==> src/rtl/jtkunio_colmix.sv <==
// Final colour mixer: layer priority, 256x12 CPU-writable palette, gated 4-4-4 RGB
// output, with the blanking inputs delayed to line up with the colour pipeline.
module jtkunio_colmix #(
  parameter int unsigned BLANK_DLY = 2
) (
  input  logic       clk,
  input  logic       rst_n,
  input  logic       pxl_cen,
  input  logic       LHBL,
  input  logic       LVBL,
  input  logic [5:0] scr_pxl,
  input  logic [5:0] char_pxl,
  input  logic [6:0] obj_pxl,
  input  logic [8:0] cpu_addr,
  input  logic       pal_cs,
  input  logic       cpu_wrn,
  input  logic [7:0] cpu_dout,
  output logic [7:0] cpu_din,
  input  logic [2:0] gfx_en,
  output logic [3:0] red,
  output logic [3:0] green,
  output logic [3:0] blue,
  output logic       LHBL_dly,
  output logic       LVBL_dly
);

  logic [11:0]          pal_mem [0:255];
  logic [11:0]          vid_q;
  logic [7:0]           idx_q, idx_d;
  logic                 none_q, none_d;
  logic                 rd_q, rd_d;
  logic [BLANK_DLY-1:0] hbl_q, hbl_d, vbl_q, vbl_d;
  logic [11:0]          rgb_q, rgb_d;
  logic [7:0]           cpu_din_q, cpu_din_d;
  logic                 char_on, obj_on, scr_on, blank_ok;
  logic [11:0]          cpu_word;

  always_comb begin
    char_on  = gfx_en[0] && (char_pxl[1:0] != 2'd0);
    obj_on   = gfx_en[2] && (obj_pxl[2:0] != 3'd0);
    scr_on   = gfx_en[1];
    idx_d    = idx_q;
    none_d   = none_q;
    hbl_d    = hbl_q;
    vbl_d    = vbl_q;
    rgb_d    = rgb_q;
    rd_d     = pxl_cen;
    blank_ok = 1'b0;
    if (pxl_cen) begin
      none_d = 1'b0;
      if (char_on)     idx_d = {2'b00, char_pxl};
      else if (obj_on) idx_d = {1'b1, obj_pxl};
      else if (scr_on) idx_d = {2'b01, scr_pxl};
      else begin
        idx_d  = '0;
        none_d = 1'b1;
      end
      hbl_d[0] = LHBL;
      vbl_d[0] = LVBL;
      for (int unsigned i = 1; i < BLANK_DLY; i++) begin
        hbl_d[i] = hbl_q[i-1];
        vbl_d[i] = vbl_q[i-1];
      end
      // Gate with the blank value that becomes visible on this same edge
      blank_ok = hbl_d[BLANK_DLY-1] & vbl_d[BLANK_DLY-1];
      rgb_d    = (none_q || !blank_ok) ? '0 : vid_q;
    end
  end

  always_comb begin
    cpu_word  = pal_mem[cpu_addr[7:0]];
    cpu_din_d = cpu_addr[8] ? {4'h0, cpu_word[3:0]} : cpu_word[11:4];
  end

  always_ff @(posedge clk or negedge rst_n) begin
    if (!rst_n) begin
      idx_q     <= '0;
      none_q    <= 1'b0;
      rd_q      <= 1'b0;
      hbl_q     <= '0;
      vbl_q     <= '0;
      rgb_q     <= '0;
      cpu_din_q <= '0;
    end else begin
      idx_q     <= idx_d;
      none_q    <= none_d;
      rd_q      <= rd_d;
      hbl_q     <= hbl_d;
      vbl_q     <= vbl_d;
      rgb_q     <= rgb_d;
      cpu_din_q <= cpu_din_d;
    end
  end

  // Video port reads once, one clk after the index is latched; a write on that
  // same edge is seen by the following pixel only.
  always_ff @(posedge clk) begin
    if (pal_cs && !cpu_wrn) begin
      if (cpu_addr[8]) pal_mem[cpu_addr[7:0]][3:0]  <= cpu_dout[3:0];
      else             pal_mem[cpu_addr[7:0]][11:4] <= cpu_dout;
    end
    if (rd_q) vid_q <= pal_mem[idx_q];
  end

  assign red      = rgb_q[11:8];
  assign green    = rgb_q[7:4];
  assign blue     = rgb_q[3:0];
  assign LHBL_dly = hbl_q[BLANK_DLY-1];
  assign LVBL_dly = vbl_q[BLANK_DLY-1];
  assign cpu_din  = cpu_din_q;

endmodule
==> config.mk <==
export PLATFORM = ihp-sg13g2
export DESIGN_NAME = jtkunio_colmix
export DESIGN_NICKNAME = d
export VERILOG_FILES = /design/src/rtl/jtkunio_colmix.sv
export SDC_FILE = /design/constraint.sdc
export NUM_CORES = 2
export LEC_CHECK = 0
export ABC_AREA = 1
export ABC_CLOCK_PERIOD_IN_PS = 1800
export BUFFER_PORTS_ARGS = -buffer_cell sg13g2_buf_1
export CORE_MARGIN = 20
export CORE_UTILIZATION = 55
export DETAILED_ROUTE_END_ITERATION = 12
export HOLD_SLACK_MARGIN = 0.08
export PLACE_DENSITY = 0.73
export SLEW_MARGIN = 20
export SYNTH_ARGS = -nofsm -noshare
export SYNTH_HDL_FRONTEND = slang
export SYNTH_SLANG_ARGS = --single-unit
==> constraint.sdc <==
create_clock -name clk -period 1.8 [get_ports clk]
set_input_delay 0.27 -clock clk [delete_from_list [all_inputs] [get_ports clk]]
set_output_delay 0.27 -clock clk [all_outputs]
set_load 0.01 [all_outputs]
# ---- Word level (Yosys, flattened, before mapping)
# Memory sizes are Yosys's and may differ from the RTL's. A register that Yosys moved wholly into a read port is not among the register bits.
# Index checks and enable logic that the tools add are counted.
dict set report totals {
  elab_cells 31
  n_memories 1
  inputBits 46
  ram_bits 3072
  register_bits 34
}
dict set report classes {
  n_mux 14
  bitwise_logic 1
  reduce_logical 8
}
# memory depth word_bits rd rd_ports_with_merged_regs wr line
set memory_table {}
lappend memory_table {pal_mem 256 12 2 1 1 27} ;# logic [11:0] pal_mem [0:255];
# cell n
set op_table {}
lappend op_table {{two-way mux 8 bit} 3}
lappend op_table {{two-way mux 12 bit} 1}
lappend op_table {{two-way mux 1 bit} 9}
lappend op_table {{two-way mux 7 bit} 1}
lappend op_table {{logical AND 1 bit} 3}
lappend op_table {{nonzero test 3 bit} 1}
lappend op_table {{zero test 1 bit} 2}
lappend op_table {{nonzero test 2 bit} 1}
lappend op_table {{bitwise AND 1 bit} 1}
lappend op_table {{logical OR 1 bit} 1}

# ---- Depth between registers and ports, before layout
dict set report logic_depth {
  word_depth 4
  ltp_mapped 17
  ltp_nobuf 14
}

# ---- Least setup slack after synthesis
# Ideal clock, no wire load.
dict set report synth_path {
  path_type {input port to flip-flop}
  start {input cpu_addr[1]}
  end {register cpu_din_q[3], in the netlist cpu_din[3]}
  path_slack_ns 0.274
  setup_time_ns 0.118
  t_arrival_ns 1.408
  path_stages 15
  path_cell_list {buf_8 nand2_2 buf_8 inv_16 buf_16 buf_16 buf_16 buf_16 a22oi_1 a21oi_1 or4_1 a21oi_2 nand3_1 nor2_2 nor2_2}
}
dict set report synth_via {
  elab_chain_cells 2
}
# element line
set synth_rtl {}
lappend synth_rtl {{start, declared} 14} ;# input logic [8:0] cpu_addr,
lappend synth_rtl {{memory read (256 x 12 bit)} --}
lappend synth_rtl {{two-way mux 8 bit} 72} ;# cpu_din_d = cpu_addr[8] ? {4'h0, cpu_word[3:0]} : cpu_word[11:4];
lappend synth_rtl {{net cpu_din_d[3]} 34} ;# logic [7:0] cpu_din_q, cpu_din_d;
lappend synth_rtl {{end signal, assigned} 91} ;# cpu_din_q <= cpu_din_d;
lappend synth_rtl {{end, declared} 34}
# The timed path passes the listed nets, and every way through them passes these cells.
# A chain may end at the register's enable or synchronous reset.

==> metrics.txt <==
warning count from the yosys run 1; Hold Crit Endpoint rgb_q[8]; WP buf/inv 6; fraction of power consumed by combinational cells 11.2%; first-pass GRT wire length 1410000 um; final worst-path cycle share 129%; power spent charging and discharging nets 35.9 mW; total CTS buffers 459; Setup crit start idx_q[2]; arrival time of the worst setup path 2740 ps; worst clock skew 30.8 ps; drt first-iter violations 19000; Crit Path Max Fanout 8; cell area after synthesis 0.334 mm2; number of ports placed on the die boundary 68; H-Tree Depth 6; Metal4 Resource Use GR 3.62%; Multi-input gate area 0.136 mm2; final-report max-slew violation count 0; gr usage total 18.3%; worst slack on hold paths 291 ps; top area cells in the synthesized netlist dfrbpq_1 46%, nand2_1 11%, o21ai_1 11%; final setup violating endpoints 69; R2R depth 17; number of search-and-repair iterations in the first detailed-routing pass 5; total via count in the routed design 188000; placed insts 27700; clock-pin transition on the worst setup and hold timing paths 30 ps; GR Util Metal2 40.9%; critical-path cell list buf_2 -> buf_16 -> buf_4 -> buf_2 -> buf_2 -> buf_2 -> a21oi_1 -> o21ai_1 -> nand3_1 -> nand2_1 -> nand2_1 -> nand3_1 -> nand3_1 -> nand3_1 -> nand3_1 -> nand3_1 -> nand2_1; final net count 28300; clock net sink count 3118; area of the core region 0.603 mm2; design area 0.405 mm2; reg2reg end vid_q[0]; CP startpoint kind register; required time of the worst setup path 2210 ps; worst setup slack for register-to-register paths -530 ps; Synth area leader dfrbpq_1; ratio of total power to cell area 446 mW/mm2; Final Wtd Congestion 0.592; final wirelength 1000000 um; source of the worst hold timing path rgb_q[8]; Worst Hold Class reg2reg; synthesized instance count 22000; worst-path cell with the longest stage delay nand3_1; GRT Metal3 Usage 29.5%; sequential cell fraction of total power 53.3%; final routed wire length divided by cell count 35.4 um; starting utilization of the core area 55.3%; y dimension of the die 819 um; setup repair after global routing missed its margin true; number of global-route vias before repair 172000; I/O Buffers 67; max-fanout violation count 5; synthesized area per cell 15.2 um2; failing checks max-fanout violations, negative setup slack; share of cells above drive strength 1 12.7%; Leak Pwr 15200 nW; buffers from clock root to sink, at most 4; maximum number of pins on one net before global-route repair 17; # rows 205; run status complete, but fails checks; total of fill cells in the finished design 29100; final instance count without filler cells 28300; dominant cell type by count on the critical path nand3_1; Storage cell area 0.153 mm2; Top FF cell, synth dfrbpq_1; portion of synthesized cell area occupied by the leading cell type 45.8%; worst-skew pair later-pin latency 540 ps; register bit count reported by yosys 3118; Max Freq 430 MHz; worst r2r src idx_q[2]; aggregate global routing overflow 0; final total negative setup slack -7610 ps; count of antenna-violating nets left after detailed routing 0; HPWL after detailed placement 792000 um; area added between synthesis and finish 21.3%; most used cells in the layout excluding fill and tap cells 4984 x nand2_1, 3868 x o21ai_1, 3098 x dfrbpq_1; Max-slew headroom 66.5%; DRC violation count after routing 0; Worst Setup Path Type reg2reg; internal power contribution 145 mW; Clk pwr share 35.5%; Seq/Total Area, Yosys 45.8%; number of antenna violations at the first check in global routing 19; time the final worst path needs with I/O delays and setup 2330 ps; most frequent standard cell in the layout excluding fill and tap cells nand2_1; Largest delay share family, worst path simple AND/OR/NAND/NOR gates; area after detailed placement 0.378 mm2; biggest cell delay along the critical path 350 ps; horizontal extent of the die 819 um; fraction of power spent switching nets 19.9%; Hold Path Cell Cnt 2; final setup margin -527 ps; fraction of the core area covered by cells at the end of the flow 67.1%; transition time at the pin with the least slew margin 839 ps; count of max-cap constraint violations 0; count of distinct cell types in the synthesized netlist 36; clock tree from TritonCTS done; Worst IR Drop VDD 0.0249 V; final hold viol count 0; root buffer cell buf_16; floorplan die area 0.671 mm2; Crit. End Element register; tap cells 0; busiest layer in global routing Metal2; via density per instance 6.66
## kinds of logic (layout without fill, tap and decap cells)
group	after synthesis	in the layout	share of synthesized area [%]
flip-flops	3118	3118	45.8
other	1	3088	0.00218
AO/OA/AOI/OAI	6853	6853	19.6
AND/OR/NAND/NOR	8729	8729	21.0
buffers and inverters	3295	6514	13.6
## what timing repair did
item,4_1_cts,5_1_grt
pin swaps,117,95
hold buffers,37,1
endpoints found under the hold margin,53,4
resized for setup,225,117
setup buffers,36,27
endpoints found under the setup margin,50,21
## flip-flops by register name, summed over array words and instances (netlist names)
signal / flops
pal_mem: 3072
rgb_q: 12
vid_q: 12
cpu_din: 8
idx_q: 8
hbl_q: 2
vbl_q: 2
none_q: 1
rd_q: 1
## layer usage
| layer | wire length, um | vias to the layer above |
|---|---|---|
| Metal1 | - | 87100 |
| Metal2 | 418000 | 86600 |
| Metal3 | 442000 | 14000 |
| Metal4 | 131000 | 629 |
| Metal5 | 10600 | - |
## cells in the mapped netlist, types with 9 or more instances
| cell | n |
|---|---|
| a21oi_1 | 1188 |
| buf_16 | 112 |
| nor3_1 | 68 |
| a21o_1 | 20 |
| nand3b_1 | 92 |
| buf_8 | 756 |
| buf_1 | 366 |
| nor4_2 | 20 |
| nor4_1 | 26 |
| nand2_2 | 18 |
| nand2_1 | 5009 |
| buf_4 | 707 |
| nand2b_1 | 822 |
| or3_1 | 17 |
| inv_4 | 19 |
| buf_2 | 496 |
| inv_1 | 818 |
| a22oi_1 | 1767 |
| inv_2 | 16 |
| dfrbpq_1 | 3118 |
| nor2_1 | 472 |
| o21ai_1 | 3868 |
| nor3_2 | 9 |
| nand3_1 | 2096 |
| nor2_2 | 52 |
## power by group through the flow
stage | clock network [mW] | registers, mW | logic (mW)
2_1_floorplan | 0 | 96.5 | 12.5
3_3_place_gp | 0 | 96.9 | 18.4
3_5_place_dp | 0 | 96.9 | 18.7
4_1_cts | 63.3 | 96.1 | 19.3
5_1_grt | 65.8 | 96.2 | 21.5
6_report | 64.0 | 96.2 | 20.3
## worst register-to-register path: stages, from the launching register on
cell	delay (ps)
dfrbpq_2	210
buf_2	110
buf_16	100
buf_4	160
buf_2	130
buf_2	140
buf_2	130
a21oi_1	40
o21ai_1	50
nand3_1	90
nand2_1	50
nand2_1	60
nand3_1	50
nand3_1	350
nand3_1	200
nand3_1	190
nand3_1	80
nand2_1	60
## final cells by class
type / instances / share of cell area, %
Clock buffer: 517 / 5.80
Clock inverter: 1 / 0.00179
Inverter: 858 / 1.21
Sequential cell: 3118 / 37.8
Multi-Input combinational cell: 15600 / 33.6
Antenna cell: 4 / 0.00538
Tie cell: 3084 / 5.53
Timing Repair Buffer: 5138 / 16.1
## worst max path at each step
stage | to | cells past startpoint | slack [ps]
after floorplan | cpu_din[3] | 15 | 270
after global placement | cpu_din[7] | 17 | -1320
after detailed placement | cpu_din[7] | 17 | -1350
after CTS | vid_q[6] | 16 | -420
after global routing | vid_q[6] | 17 | -570
final | vid_q[0] | 17 | -530
## per-stage QoR
step | worst slack [ps] | total power, mW
3_3_place_gp | -1320 | 115
3_5_place_dp | -1350 | 116
2_1_floorplan | 274 | 109
4_1_cts | -423 | 179
5_1_grt | -567 | 184
6_report | -527 | 180
Power figures use the tool's default switching activity.
